<file path="src/rtl/linear_pkg.sv">
// Shared types and defaults for the quantized linear layer datapath.
package linear_pkg;

   typedef enum logic {
      LOAD   = 1'b0,
      REPLAY = 1'b1
   } state_t;

   localparam int unsigned PRECISION_DEF      = 8;
   localparam int unsigned BIAS_PRECISION_DEF = 32;
   localparam int unsigned IN_FEATURES_DEF    = 16;
   localparam int unsigned OUT_NEURONS_DEF    = 4;

   // Counter widths for the default geometry; modules recompute for overrides.
   localparam int unsigned CNT_W  = $clog2(IN_FEATURES_DEF) + 1;
   localparam int unsigned PASS_W = $clog2(OUT_NEURONS_DEF) + 1;

endpackage

</file>
<file path="src/rtl/vector_buffer.sv">
// Activation vector store: one write port, registered-address read port.
module vector_buffer #(
   parameter int unsigned W     = 8,
   parameter int unsigned DEPTH = 16,
   parameter int unsigned AW    = $clog2(DEPTH)
) (
   input  logic          clk,
   input  logic          rst,
   input  logic          we,
   input  logic [AW-1:0] waddr,
   input  logic [W-1:0]  wdata,
   input  logic [AW-1:0] raddr,
   output logic [W-1:0]  rdata
);

   logic [W-1:0]  mem [DEPTH];
   logic [AW-1:0] raddr_q;

   // Storage array; contents are don't-care after reset.
   always_ff @(posedge clk) begin
      if (we) mem[waddr] <= wdata;
   end

   // Read address register so rdata comes purely from flops.
   always_ff @(posedge clk or negedge rst) begin
      if (!rst) raddr_q <= '0;
      else      raddr_q <= raddr;
   end

   assign rdata = mem[raddr_q];

endmodule

</file>
<file path="src/rtl/input_stage.sv">
// Buffers one activation vector, sums it into ai, and replays it once per
// output neuron to the MAC datapath.
module input_stage
   import linear_pkg::*;
#(
   parameter int unsigned PRECISION      = PRECISION_DEF,
   parameter int unsigned IN_FEATURES    = IN_FEATURES_DEF,
   parameter int unsigned OUT_NEURONS    = OUT_NEURONS_DEF,
   parameter int unsigned BIAS_PRECISION = BIAS_PRECISION_DEF
) (
   input  logic                               clk,
   input  logic                               rst,
   input  logic                               s_valid,
   output logic                               s_ready,
   input  logic [PRECISION-1:0]               s_data,
   output logic                               m_valid,
   input  logic                               m_ready,
   output logic [PRECISION-1:0]               m_data,
   output logic                               m_last,
   output logic [$clog2(OUT_NEURONS+0)+1-1:0] m_neuron,
   output logic [BIAS_PRECISION-1:0]          ai,
   output logic                               ai_valid,
   output logic                               busy
);

   localparam int unsigned CW = $clog2(IN_FEATURES) + 1;
   localparam int unsigned PW = $clog2(OUT_NEURONS) + 1;
   localparam int unsigned AW = $clog2(IN_FEATURES);

   state_t                    state, state_nxt;
   logic [CW-1:0]             elem_cnt, elem_nxt;
   logic [PW-1:0]             pass_cnt, pass_nxt;
   logic [BIAS_PRECISION-1:0] sum, sum_nxt;
   logic                      we;
   logic                      s_fire, m_fire;
   logic                      elem_last, pass_last;

   logic                      s_ready_d, m_valid_d, m_last_d, ai_valid_d, busy_d;
   logic [PW-1:0]             m_neuron_d;
   logic [BIAS_PRECISION-1:0] ai_d;

   assign s_fire    = s_valid & s_ready;
   assign m_fire    = m_valid & m_ready;
   assign elem_last = (elem_cnt == CW'(IN_FEATURES - 1));
   assign pass_last = (pass_cnt == PW'(OUT_NEURONS - 1));

   // State register.
   always_ff @(posedge clk or negedge rst) begin
      if (!rst) state <= LOAD;
      else      state <= state_nxt;
   end

   // Next state, counters, running sum and buffer write enable.
   always_comb begin
      state_nxt = state;
      elem_nxt  = elem_cnt;
      pass_nxt  = pass_cnt;
      sum_nxt   = sum;
      we        = 1'b0;
      case (state)
         LOAD: begin
            if (s_fire) begin
               we      = 1'b1;
               // First element restarts the sum so vectors never accumulate.
               sum_nxt = (elem_cnt == '0) ? BIAS_PRECISION'(s_data)
                                          : sum + BIAS_PRECISION'(s_data);
               if (elem_last) begin
                  elem_nxt  = '0;
                  pass_nxt  = '0;
                  state_nxt = REPLAY;
               end else begin
                  elem_nxt = elem_cnt + CW'(1);
               end
            end
         end
         REPLAY: begin
            if (m_fire) begin
               if (elem_last) begin
                  elem_nxt = '0;
                  if (pass_last) begin
                     pass_nxt  = '0;
                     state_nxt = LOAD;
                  end else begin
                     pass_nxt = pass_cnt + PW'(1);
                  end
               end else begin
                  elem_nxt = elem_cnt + CW'(1);
               end
            end
         end
         default: state_nxt = LOAD;
      endcase
   end

   // Next values of the registered outputs, all derived from the next state.
   always_comb begin
      s_ready_d  = 1'b0;
      m_valid_d  = 1'b0;
      m_last_d   = 1'b0;
      m_neuron_d = '0;
      ai_d       = '0;
      ai_valid_d = 1'b0;
      busy_d     = (state_nxt != LOAD) || (elem_nxt != '0);
      if (state_nxt == REPLAY) begin
         m_valid_d  = 1'b1;
         m_last_d   = (elem_nxt == CW'(IN_FEATURES - 1));
         m_neuron_d = pass_nxt;
         ai_d       = sum_nxt;
         ai_valid_d = 1'b1;
      end else begin
         s_ready_d = 1'b1;
      end
   end

   // Counter, sum and output registers.
   always_ff @(posedge clk or negedge rst) begin
      if (!rst) begin
         elem_cnt <= '0;
         pass_cnt <= '0;
         sum      <= '0;
         s_ready  <= 1'b0;
         m_valid  <= 1'b0;
         m_last   <= 1'b0;
         m_neuron <= '0;
         ai       <= '0;
         ai_valid <= 1'b0;
         busy     <= 1'b0;
      end else begin
         elem_cnt <= elem_nxt;
         pass_cnt <= pass_nxt;
         sum      <= sum_nxt;
         s_ready  <= s_ready_d;
         m_valid  <= m_valid_d;
         m_last   <= m_last_d;
         m_neuron <= m_neuron_d;
         ai       <= ai_d;
         ai_valid <= ai_valid_d;
         busy     <= busy_d;
      end
   end

   vector_buffer #(
      .W     (PRECISION),
      .DEPTH (IN_FEATURES),
      .AW    (AW)
   ) u_buf (
      .clk   (clk),
      .rst   (rst),
      .we    (we),
      .waddr (AW'(elem_cnt)),
      .wdata (s_data),
      .raddr (AW'(elem_nxt)),
      .rdata (m_data)
   );

endmodule

</file>
<file path="config.mk">
export PLATFORM = asap7
export DESIGN_NAME = input_stage
export DESIGN_NICKNAME = d
export VERILOG_FILES = /design/src/rtl/linear_pkg.sv /design/src/rtl/vector_buffer.sv /design/src/rtl/input_stage.sv
export SDC_FILE = /design/constraint.sdc
export NUM_CORES = 1
export LEC_CHECK = 0
export ABC_AREA = 1
export BUFFER_PORTS_ARGS = -buffer_cell BUFx3_ASAP7_75t_R
export CAP_MARGIN = 15
export CORE_AREA = 1 1 21 23.2
export CORNER = BC
export DETAILED_ROUTE_END_ITERATION = 7
export DIE_AREA = 0 0 22 24.2
export PLACE_DENSITY_LB_ADDON = 0.15
export REMOVE_ABC_BUFFERS = 1
export SLEW_MARGIN = 10
export SYNTH_ARGS = -nofsm -noshare
export SYNTH_HDL_FRONTEND = slang
export SYNTH_HIERARCHICAL = 1
export SYNTH_MINIMUM_KEEP_SIZE = 0
export SYNTH_SLANG_ARGS = --single-unit
</file>
<file path="constraint.sdc">
# times in ps, capacitances in fF
create_clock -name clk -period 405 [get_ports clk]
set_clock_uncertainty 15 [all_clocks]
set_input_delay 81 -clock clk [delete_from_list [all_inputs] [get_ports clk]]
set_output_delay 81 -clock clk [all_outputs]
set_load 1 [all_outputs]
</file>
**Word-level counts from Yosys, hierarchy flattened**

Memory sizes are Yosys's and may differ from the RTL's.
Cells that the tools add are included.

- Flip-flop bits (word level): 84
- Output and inout port bits: 48
- Bits in writable memories: 128
- Memories kept: 1
- Word-level logic and storage cells: 52
- Bits of input ports: 12

- Muxes and demuxes: 28
- Add/subtract/negate cells: 3
- Reduce and logical (&&, ||, !) cells: 3
- Equality and inequality tests: 3
- Bitwise logic cells: 3

Memory list:

| memory | words | bits a word | rd ports | clocked after memory_dff | wr ports | RTL line | text |
|---|---|---|---|---|---|---|---|
| u_buf.mem | 16 | 8 | 1 | 0 | 1 | vector_buffer.sv:16 | `logic [W-1:0] mem [DEPTH];` |

Operators with widths:

| operator | count |
|---|---|
| $mux 32 | 4 |
| $add 32x8->32 | 1 |
| $mux 3 | 6 |
| $mux 5 | 3 |
| $mux 1 | 12 |
| $eq 5x4->1 const B | 2 |
| $pmux 5 s2 | 1 |
| $pmux 3 s2 | 1 |
| $add 5x1->5 const B | 1 |
| $logic_not 5->1 | 1 |
| $reduce_bool 5->1 | 1 |
| $add 3x1->3 const B | 1 |
| $eq 3x2->1 const B | 1 |
| $and 1x1->1 | 2 |
| $pmux 1 s2 | 1 |
| $logic_or 1x1->1 | 1 |
| $not 1->1 | 1 |

**Logic depth before layout (Yosys ltp)**

Gate-level depths: netlist (run 1).

- Depth in word-level cells: 6
- Depth in mapped cells: 12
- Depth with buffers taken out: 12

**Modules after synthesis**

Netlist (run 1), hierarchy kept.

Modules (own cells, without submodules):

| module | instances | sequential area each (um2) | cells an instance | area each (um2) |
|---|---|---|---|---|
| vector_buffer | 1 | 38.841 | 726 | 98.153 |
| input_stage | 1 | 29.947 | 480 | 66.922 |

**Least setup slack after synthesis (run 1)**

Ideal clock, no wire load.

- Path type: input to register
- Start: in s_data[0]
- End: reg ai[12]
- Cell stages on the path: 11
- Path slack: 117.0 ps
- Setup time: 14.6 ps
- Path buffers: 0
- Required time: 375.4 ps
- Arrival time: 258.5 ps
- Cells stage by stage: INVx1 NOR2x1 FAx1 NOR2x1 OAI21x1 OAI21x1 NAND2x2 NOR2x2 NAND2x2 AND3x4 AND2x4

- Cells in the longest elaborated chain, start to end: 5

RTL lines:

| element | RTL line | text |
|---|---|---|
| start: declaration | input_stage.sv:15 | `input logic [PRECISION-1:0] s_data,` |
| $add 32x8->32 | input_stage.sv:66 | `: sum + BIAS_PRECISION'(s_data);` |
| $mux 32 | input_stage.sv:65 | `sum_nxt = (elem_cnt == '0) ? BIAS_PRECISION'(s_data)` |
| $mux 32 | input_stage.sv:62 | `if (s_fire) begin` |
| $mux 32 | input_stage.sv:60 | `case (state)` |
| named net sum_nxt[12] | input_stage.sv:33 | `logic [BIAS_PRECISION-1:0] sum, sum_nxt;` |
| $mux 32 | input_stage.sv:104 | `if (state_nxt == REPLAY) begin` |
| named net ai_d[12] | input_stage.sv:40 | `logic [BIAS_PRECISION-1:0] ai_d;` |
| end signal: assignment | input_stage.sv:136 | `ai <= ai_d;` |
| end: declaration | input_stage.sv:21 | `output logic [BIAS_PRECISION-1:0] ai,` |

The timed path passes the listed nets, and every way through them passes these cells.

**Final worst setup path (run 1)**

- Start: reg u_buf.raddr_q[0]
- End: out m_data[7]

- Cells in the longest elaborated chain, start to end: 1

RTL lines:

| element | RTL line | text |
|---|---|---|
| start: declaration | vector_buffer.sv:17 | `logic [AW-1:0] raddr_q;` |
| start signal: assignment | vector_buffer.sv:27 | `else raddr_q <= raddr;` |
| $mem_v2 16x8 | - |  |
| end: declaration | input_stage.sv:18 | `output logic [PRECISION-1:0] m_data,` |

No other way between the ends.

==> results of run 1 <==
[worst max-delay path: cells and delay by family (launching register included)]
family	cells	cell delay (ps)
compound gates	1	43
buf+inv	2	50
flops	1	53
simple gates	4	38
[power by group]
| group | leakage [nW] | internal (mW) | total (mW) | switching (mW) |
|---|---|---|---|---|
| clock | 4.77 | 0.328 | 0.611 | 0.284 |
| sequential | 27.3 | 1.26 | 1.51 | 0.249 |
| combinational | 64.7 | 0.876 | 1.98 | 1.11 |
[cell type report]
class | instances | area [sq um]
fill | 2252 | 259
multi-input combinational | 797 | 82.7
sequential | 211 | 68.8
timing repair buffer | 68 | 6.30
inverter | 138 | 6.24
tap | 162 | 4.72
clock buffer | 18 | 4.71
tie | 83 | 3.63
clock inverter | 3 | 0.219
[logic make-up (layout without fill, tap and decap cells)]
family          Yosys count  in the layout  share of synthesized area (%)
xor+xnor                 18             18                           1.77
simple gates            436            436                           25.7
flops                   211            211                           41.7
buf+inv                 196            227                           8.21
fa+ha+maj                 1              1                          0.124
compound gates          342            342                           22.5
other cells               2             83                         0.0530
[state kept, by name, indices dropped and copies added (netlist names), 3 cells and up]
signal / flops
m_neuron: 3
pass_cnt: 3
u_buf/raddr_q: 4
elem_cnt: 5
ai: 32
sum: 32
u_buf/mem: 128
[cells in the mapped netlist (all sizes together)]
cell	n	area share (%)
AND3	20	1.6
DFFASRHQN	83	19
NAND3	9	0.87
OR2	3	0.16
FA	1	0.12
BUF	58	4.4
OA211	1	0.071
XOR2	14	1.4
OR3	1	0.053
INV	138	3.8
AOI21	109	7.7
AND5	2	0.25
NOR2	109	6.0
OAI21	62	4.4
DFFHQN	128	23
NAND2	227	13
AND2	45	2.6
AND4	1	0.062
NOR3	8	0.78
AOI211	2	0.21
OR4	9	0.57
OR5	2	0.14
TIEHI	2	0.053
OA21	112	6.9
XNOR2	4	0.39
AO221	2	0.18
AO22	1	0.079
AOI22	3	0.26
AO21	49	2.6
OAI22	1	0.088
[final timing paths]
path,depth (start not counted),end
setup / recovery,7,m_data[7]
hold / removal,1,ai[27]$_DFF_PN0_
setup reg to reg,10,ai[12]$_DFF_PN0_
hold reg to reg,2,u_buf/mem[10][1]$_DFFE_PP_
max in group asynchronous,2,sum[2]$_DFF_PN0_
min in group clk,2,u_buf/mem[10][1]$_DFFE_PP_
[layout by cell type (no fill, tap or decap), types with 6 or more instances in the layout]
| cell type | instances |
|---|---|
| NOR2x1 | 103 |
| NAND2x2 | 18 |
| OAI21x1 | 62 |
| BUFx3 | 65 |
| INVx3 | 6 |
| AND3x1 | 13 |
| DFFHQNx1 | 128 |
| OA21x2 | 112 |
| AND3x4 | 7 |
| AND2x2 | 40 |
| NAND3x1 | 9 |
| TIEHIx1 | 83 |
| NAND2x1 | 209 |
| INVx1 | 129 |
| DFFASRHQNx1 | 83 |
| BUFx16f | 11 |
| NOR2x2 | 6 |
| AO21x1 | 47 |
| OR4x1 | 8 |
| NOR3x1 | 8 |
| AOI21x1 | 109 |
| XOR2x2 | 12 |
[metal layers]
metal  up-vias  part of all wire [%]  track usage, %
M1        3971                     -               -
M2        5850                    44            18.7
M3         286                    50            16.3
M4          43                   4.2            1.25
M5           0                   1.4            1.21
M6           0                     0               0
M7           -                     0               0
==> results.sh, run 1 <==
export IMPL_rows=81
export IMPL_cts_resized=0
export IMPL_grt_usage_pct=7.73
export IMPL_reg2reg_slack_ps=116
export IMPL_slew_limit_headroom_pct=43.4
export IMPL_nets=1325
export IMPL_crit_chain="BUFx6f > OA21x2 > NAND2x1 > NAND2x1 > NAND2x1 > NAND2x1 > BUFx3"
export IMPL_irDropWorstVdd_mv=6.25
export IMPL_dp_cells=1459
export IMPL_timing_rr_start="sum[1]$_DFF_PN0_"
export IMPL_routed_wl_mm=3.40
export IMPL_antenna_left=0
export IMPL_cellLeakagePower_nw=96.7
export IMPL_synth_warnings=33
export IMPL_cts_buffer_depth=3
export IMPL_syn_inst=1206
export IMPL_wl_m4_um=142
export IMPL_place_area_sq_um=172
export IMPL_cts_buffers_inserted=13
export IMPL_final_area_sq_um=177
export IMPL_total_power_mw=4.11
export IMPL_ys_ff_latch=211
export IMPL_cts_sinks=211
export IMPL_finalNonFillerCells=1480
export IMPL_grt_max_degree=78
export IMPL_rsz0062_at_grt="no"
export IMPL_drc=0
export IMPL_wl_m3_mm=1.71
export IMPL_die_h_um=24.2
export IMPL_drv_slew=0
export IMPL_hold_slack_ps=10.0
export IMPL_tns_ps=0
export IMPL_max_stage_delay_ps=53
export IMPL_synth_distinct_cells=48
export IMPL_first_iter_violations=157
export IMPL_grt_pass1_wl_mm=5.22
export IMPL_crit_top_cell="NAND2x1"
export IMPL_gp_congestion=0.535
export IMPL_detail_route_vias_per_cell=6.86
export IMPL_fmax_ghz=2.56
export IMPL_dieArea_sq_um=532
export IMPL_final_hold_viol_count=0
export IMPL_dp_slack_ps=78.5
export IMPL_dr_pass1_iters=3
export IMPL_cts_clk_slew_worst_paths_ps=16
export IMPL_drv_cap=0
export IMPL_worstPathArrival_ps=295
export IMPL_setup_viol=0
export IMPL_synth_seq_area_share_pct=41.7
export IMPL_status="completed"
export IMPL_worst_setup_path_end_kind="output pin"
export IMPL_synth_area_sq_um=165
export IMPL_grt_pass1_vias=9386
export IMPL_grt_overflow_total=0
export IMPL_worstMarginPinSlew_ps=181
export IMPL_crit_slowest_cell="DFFASRHQNx1"
export IMPL_setup_worst_path_class="reg2out"
export IMPL_io_pins=60
export IMPL_fin_ws_ps=13.7
export IMPL_port_buffers=59
export IMPL_vias=10200
export IMPL_critPathMaxFanout=77
export IMPL_clk_latency_ps=62
export IMPL_hpwl_mm=2.20
export IMPL_antenna_cells=0
export IMPL_syn_to_final_growth_pct=7.38
export IMPL_core_region_area_sq_um=436
export IMPL_wl_per_cell_um=2.29
export IMPL_initial_utilization_pct=37.9
export IMPL_clock_root_buffer="BUFx8"
export IMPL_ctsHtreeMaxLevel=1
export IMPL_fp_dieW_um=22
export IMPL_drive_gt1_share_pct=23.5
export IMPL_final_util_pct=40.7
export IMPL_crit_start="u_buf/raddr_q[0]$_DFF_PN0_"
export IMPL_crit_required_ps=309
export IMPL_power_density_nw_per_um2=23200
export IMPL_hold_path_class="in2async"
export IMPL_synth_avg_cell_area_sq_um=0.137
export IMPL_wl_m2_mm=1.49
export IMPL_cts_setup_buffers=0
export IMPL_tritoncts="built"
export IMPL_hold_buffers=0
export IMPL_worstSetupStartpointType="register"
export IMPL_period_minus_slack_ps=391
export IMPL_final_period_utilization_pct=96.6
Power figures use the tool's default switching activity.
==> run 2, diff against run 1 <==
- CORE_AREA: 1 1 21 23.2 -> 1.2 1.2 21.2 23.4
- DIE_AREA: 0 0 22 24.2 -> 0 0 22.4 24.6
- MAX_ROUTING_LAYER: unset -> M5
==> run 2 against run 1 <==
Via count shrank 2.3%; flip-flop and latch count is the same; maximum frequency grew 1.4%; sequential share of layout area shrank 0.21 points; clock power grew 11%; critical path type unchanged; largest power group unchanged.
==> results.sh, run 2 (synthesis results as in run 1) <==
export IMPL_critPathMaxFanout=77
export IMPL_drive_gt1_share_pct=23.6
export IMPL_crit_start="u_buf/raddr_q[0]$_DFF_PN0_"
export IMPL_largestRegisters="u_buf/mem (128), ai (32), sum (32)"
export IMPL_setup_worst_path_class="reg2out"
export IMPL_routed_wl_mm=3.28
export IMPL_die_h_um=24.6
export IMPL_drv_slew=0
export IMPL_antenna_left=0
export IMPL_io_pins=60
export IMPL_layout_common_cells="NAND2x1 (209), INVx1 (130), DFFHQNx1 (128)"
export IMPL_grt_pass1_vias=9306
export IMPL_cts_buffers_inserted=14
export IMPL_hold_path_class="in2async"
export IMPL_cp_endpoint="m_data[5]"
export IMPL_core_region_area_sq_um=436
export IMPL_cts_sinks=211
export IMPL_reg2reg_slack_ps=116
export IMPL_dieArea_sq_um=551
export IMPL_status="completed"
export IMPL_setup_viol=0
export IMPL_tns_ps=0
export IMPL_hpwl_mm=2.20
export IMPL_syn_to_final_growth_pct=7.97
export IMPL_drc=0
export IMPL_gp_congestion=0.575
export IMPL_r2r_cells=10
export IMPL_timing_rr_start="sum[1]$_DFF_PN0_"
export IMPL_tritoncts="built"
export IMPL_dp_slack_ps=64.5
export IMPL_hold_buffers=0
export IMPL_wl_per_cell_um=2.21
export IMPL_cellLeakagePower_nw=97.5
export IMPL_first_iter_violations=135
export IMPL_grt_overflow_total=0
export IMPL_cts_setup_buffers=0
export IMPL_grt_max_degree=78
export IMPL_final_area_sq_um=178
export IMPL_final_hold_viol_count=0
export IMPL_cts_resized=0
export IMPL_period_minus_slack_ps=386
export IMPL_worstPathArrival_ps=290
export IMPL_fmax_ghz=2.59
export IMPL_largest_register="u_buf/mem"
export IMPL_clock_root_buffer="BUFx8"
export IMPL_fin_ws_ps=19.3
export IMPL_m4_usage_pct=1.18
export IMPL_largest_reg_flops=128
export IMPL_cts_clk_slew_worst_paths_ps=14
export IMPL_clk_latency_ps=64
export IMPL_power_density_nw_per_um2=23400
export IMPL_worstSetupStartpointType="register"
export IMPL_worstMarginPinSlew_ps=179
export IMPL_place_area_sq_um=172
export IMPL_nets=1325
export IMPL_rows=81
export IMPL_r2r_end="ai[12]$_DFF_PN0_"
export IMPL_grt_usage_pct=9.34
export IMPL_ctsHtreeMaxLevel=1
export IMPL_m3_usage_pct=15.3
export IMPL_final_period_utilization_pct=95.2
export IMPL_final_common_cell="NAND2x1"
export IMPL_gr_max_usage_layer="M2"
export IMPL_port_buffers=59
export IMPL_rsz0062_at_grt="no"
export IMPL_drv_cap=0
export IMPL_crit_required_ps=309
export IMPL_fp_dieW_um=22.4
export IMPL_irDropWorstVdd_mv=9.22
export IMPL_cts_buffer_depth=3
export IMPL_grt_pass1_wl_mm=5.12
export IMPL_initial_utilization_pct=37.9
export IMPL_detail_route_vias_per_cell=6.69
export IMPL_slew_limit_headroom_pct=44.1
export IMPL_antenna_cells=0
export IMPL_worst_setup_path_end_kind="output pin"
export IMPL_use_m2_pct=16.9
export IMPL_vias=9915
export IMPL_dr_pass1_iters=3
-- run 2: changes by cell type in the layout (fill, tap and decap cells not counted), sizes merged --
cell,delta
CKINVDC,+1
BUF,+1
-- run 2: worst max-delay path, cell delays in order, from the launching register on --
cell and delay, ps:
DFFASRHQNx1 53, BUFx6f 32, NAND2x1 31, AOI21x1 17, OAI21x1 9, NAND2x1 9
NAND2x1 12, BUFx3 14
-- run 2: worst min path at each step --
stage	to	slack (ps)	startpoint
global placement	u_buf/mem[10][1]$_DFFE_PP_	30	u_buf/mem[10][1]$_DFFE_PP_
CTS	ai[23]$_DFF_PN0_	10	rst
finish	ai[27]$_DFF_PN0_	7	rst
global route	ai[27]$_DFF_PN0_	4	rst
floorplan	u_buf/mem[11][1]$_DFFE_PP_	28	u_buf/mem[11][1]$_DFFE_PP_
detailed placement	u_buf/mem[10][1]$_DFFE_PP_	30	u_buf/mem[10][1]$_DFFE_PP_
-- run 2: area by class of cell --
| class | count | area (sq um) |
|---|---|---|
| inverters | 138 | 6.24 |
| clock inverters | 4 | 0.525 |
| fillers | 2204 | 258 |
| tie cells | 83 | 3.63 |
| well taps | 162 | 4.72 |
| repair buffers | 67 | 6.21 |
| clock buffers | 20 | 5.45 |
| multi-input cells | 797 | 82.7 |
| flip-flops and latches | 211 | 68.8 |
-- run 2: routing by layer --
layer	wire length, um	part of all wire, %
M2	1410	43
M3	1680	51
M4	132	4.0
M5	63	1.9
M6	0	0
M7	0	0
-- run 2: where the power goes --
part | switching [mW] | internal, mW | total, mW
registers | 0.260 | 1.27 | 1.53
logic | 1.09 | 0.873 | 1.96
clock network | 0.297 | 0.382 | 0.679
-- run 2: through the flow --
stage / util, % / total power [mW] / cells / hold slack (ps)
floorplan: - / 3.26 / 1229 / 28.3
global placement: 39.5 / 3.52 / 1457 / 29.6
detailed placement: 39.5 / 3.52 / 1458 / 29.7
CTS: 40.9 / 4.20 / 1482 / 9.82
global route: 40.9 / 4.33 / 1482 / 4.45
finish: 40.9 / 4.17 / 1482 / 6.96
==> run 3, diff against run 2 <==
- CORE_AREA: 1.2 1.2 21.2 23.4 -> 1.2 1.2 17.9 19.7
- DIE_AREA: 0 0 22.4 24.6 -> 0 0 19.1 20.9
==> run 3 against run 2 <==
Via count rose by 1.2%; clock power decreased by 2.9%; global-route usage up 2.5 points; final cell count fell by 0.61%; flip-flop and latch count unchanged; sequential share of layout area rose by 0.13 points; cell area shrank 0.33%; routed wire length decreased by 9.6%; first-iteration DRC count up 28%; combinational power is essentially flat; power down 0.62%.
==> results.sh, run 3 (synthesis results as in run 1) <==
export IMPL_clk_latency_ps=71
export IMPL_routed_wl_mm=2.97
export IMPL_fin_ws_ps=23.5
export IMPL_cellLeakagePower_nw=97.1
export IMPL_io_pins=60
export IMPL_cts_resized=0
export IMPL_largest_reg_flops=128
export IMPL_crit_slowest_cell="DFFASRHQNx1"
export IMPL_tns_ps=0
export IMPL_tritoncts="built"
export IMPL_final_common_cell="NAND2x1"
export IMPL_detail_route_vias_per_cell=6.81
export IMPL_worst_setup_path_end_kind="output pin"
export IMPL_hpwl_mm=2.02
export IMPL_fmax_ghz=2.62
export IMPL_worstMarginPinSlew_ps=157
export IMPL_slew_limit_headroom_pct=51.0
export IMPL_rows=67
export IMPL_vias=10000
export IMPL_dr_pass1_iters=4
export IMPL_path_buf_inv=2
export IMPL_period_minus_slack_ps=381
export IMPL_final_util_pct=59.0
export IMPL_crit_chain="BUFx6f > NAND2x1 > AOI21x1 > AOI21x1 > NAND2x1 > NAND2x1 > BUFx3"
export IMPL_worstSetupStartpointType="register"
export IMPL_drive_gt1_share_pct=24.6
export IMPL_dp_slack_ps=66.1
export IMPL_drv_slew=0
export IMPL_critPathMaxFanout=77
export IMPL_final_hold_viol_count=0
export IMPL_fp_dieW_um=19.1
export IMPL_worstPathArrival_ps=285
export IMPL_layout_common_cells="NAND2x1 (209), INVx1 (130), DFFHQNx1 (128)"
export IMPL_max_stage_delay_ps=53
export IMPL_rsz0062_at_grt="no"
export IMPL_initial_utilization_pct=54.9
export IMPL_status="completed"
export IMPL_antenna_left=0
export IMPL_syn_to_final_growth_pct=7.61
export IMPL_final_area_sq_um=178
export IMPL_nets=1335
export IMPL_antenna_cells=0
export IMPL_ctsHtreeMaxLevel=1
export IMPL_setup_worst_path_class="reg2out"
export IMPL_clock_root_buffer="BUFx4"
export IMPL_grt_overflow_total=0
export IMPL_power_density_nw_per_um2=23300
export IMPL_dieArea_sq_um=399
export IMPL_die_h_um=20.9
export IMPL_cts_clk_slew_worst_paths_ps=12
export IMPL_irDropWorstVdd_mv=8.55
export IMPL_grt_usage_pct=11.8
export IMPL_wl_per_cell_um=2.01
export IMPL_hold_buffers=0
export IMPL_final_period_utilization_pct=94.2
export IMPL_crit_required_ps=309
export IMPL_place_area_sq_um=171
export IMPL_crit_top_cell="NAND2x1"
export IMPL_hold_path_class="in2async"
export IMPL_port_buffers=59
export IMPL_setup_viol=0
export IMPL_cts_sinks=211
export IMPL_cts_setup_buffers=0
export IMPL_total_power_mw=4.14
export IMPL_grt_pass1_wl_mm=4.74
export IMPL_gp_congestion=0.636
export IMPL_largest_register="u_buf/mem"
export IMPL_grt_pass1_vias=9356
export IMPL_largestRegisters="u_buf/mem (128), ai (32), sum (32)"
export IMPL_crit_family="flip-flops"
export IMPL_drv_cap=0
export IMPL_first_iter_violations=173
export IMPL_grt_max_degree=78
export IMPL_cts_buffer_depth=3
export IMPL_core_region_area_sq_um=301
export IMPL_drc=0
export IMPL_cts_buffers_inserted=25
==> run 3: cell count changes in the layout (fill, tap and decap cells not counted) <==
cell and change:
BUFx8 +18, BUFx16f -12, BUFx4f +5, BUFx4 +4, INVx3 +3, BUFx12 +2, BUFx2 +1, BUFx24 -1
BUFx3 -1, CKINVDCx6p67 -1, INVx2 +1
==> run 3: layout make-up <==
| cell class | instances | area [sq um] |
|---|---|---|
| clock buffer | 37 | 5.85 |
| timing repair buffer | 66 | 6.12 |
| sequential | 211 | 68.8 |
| tap | 134 | 3.91 |
| multi-input combinational | 797 | 82.7 |
| tie | 83 | 3.63 |
| inverter | 138 | 6.24 |
| fill | 1654 | 123 |
| clock inverter | 7 | 0.452 |
==> run 3: layer usage <==
metal	GRT usage, %	share of wire [%]	routed length [um]
M2	20.6	41	1210
M3	20.0	52	1540
M4	1.59	5.3	156
M5	1.58	2.1	62
M6	-	0	0
M7	-	0	0
==> run 3: report_power, final <==
group / internal, mW / switching (mW)
Combinational: 0.874 / 1.08
Sequential: 1.27 / 0.259
Clock: 0.370 / 0.288
Total: 2.51 / 1.63
==> run 3: stage by stage <==
step,std cells,hold WS [ps]
3_5_place_dp,1429,29.2
4_1_cts,1473,11.2
3_3_place_gp,1428,29.4
2_1_floorplan,1229,28.3
5_1_grt,1473,2.37
6_report,1473,6.80
==> run 3: worst paths after layout <==
path                                            start                         end  slack [ps]  depth (start not counted)
max in group asynchronous                         rst            ai[28]$_DFF_PN0_         286                          2
min in group clk                            s_data[3]  u_buf/mem[15][3]$_DFFE_PP_          23                          2
hold / removal                                    rst       pass_cnt[1]$_DFF_PN0_           7                          1
setup / recovery           u_buf/raddr_q[0]$_DFF_PN0_                   m_data[6]          24                          7
setup reg to reg                elem_cnt[0]$_DFF_PN0_            ai[22]$_DFF_PN0_         105                          7
hold reg to reg             u_buf/mem[8][7]$_DFFE_PP_   u_buf/mem[8][7]$_DFFE_PP_          30                          2
==> run 3: worst register-to-register path, stage by stage, from the launching register on <==
cell and delay [ps]:
DFFASRHQNx1 55, AND5x2 41, AND2x2 41, INVx1 58, BUFx3 36, OAI21x1 15
NOR2x2 9, AND2x2 15
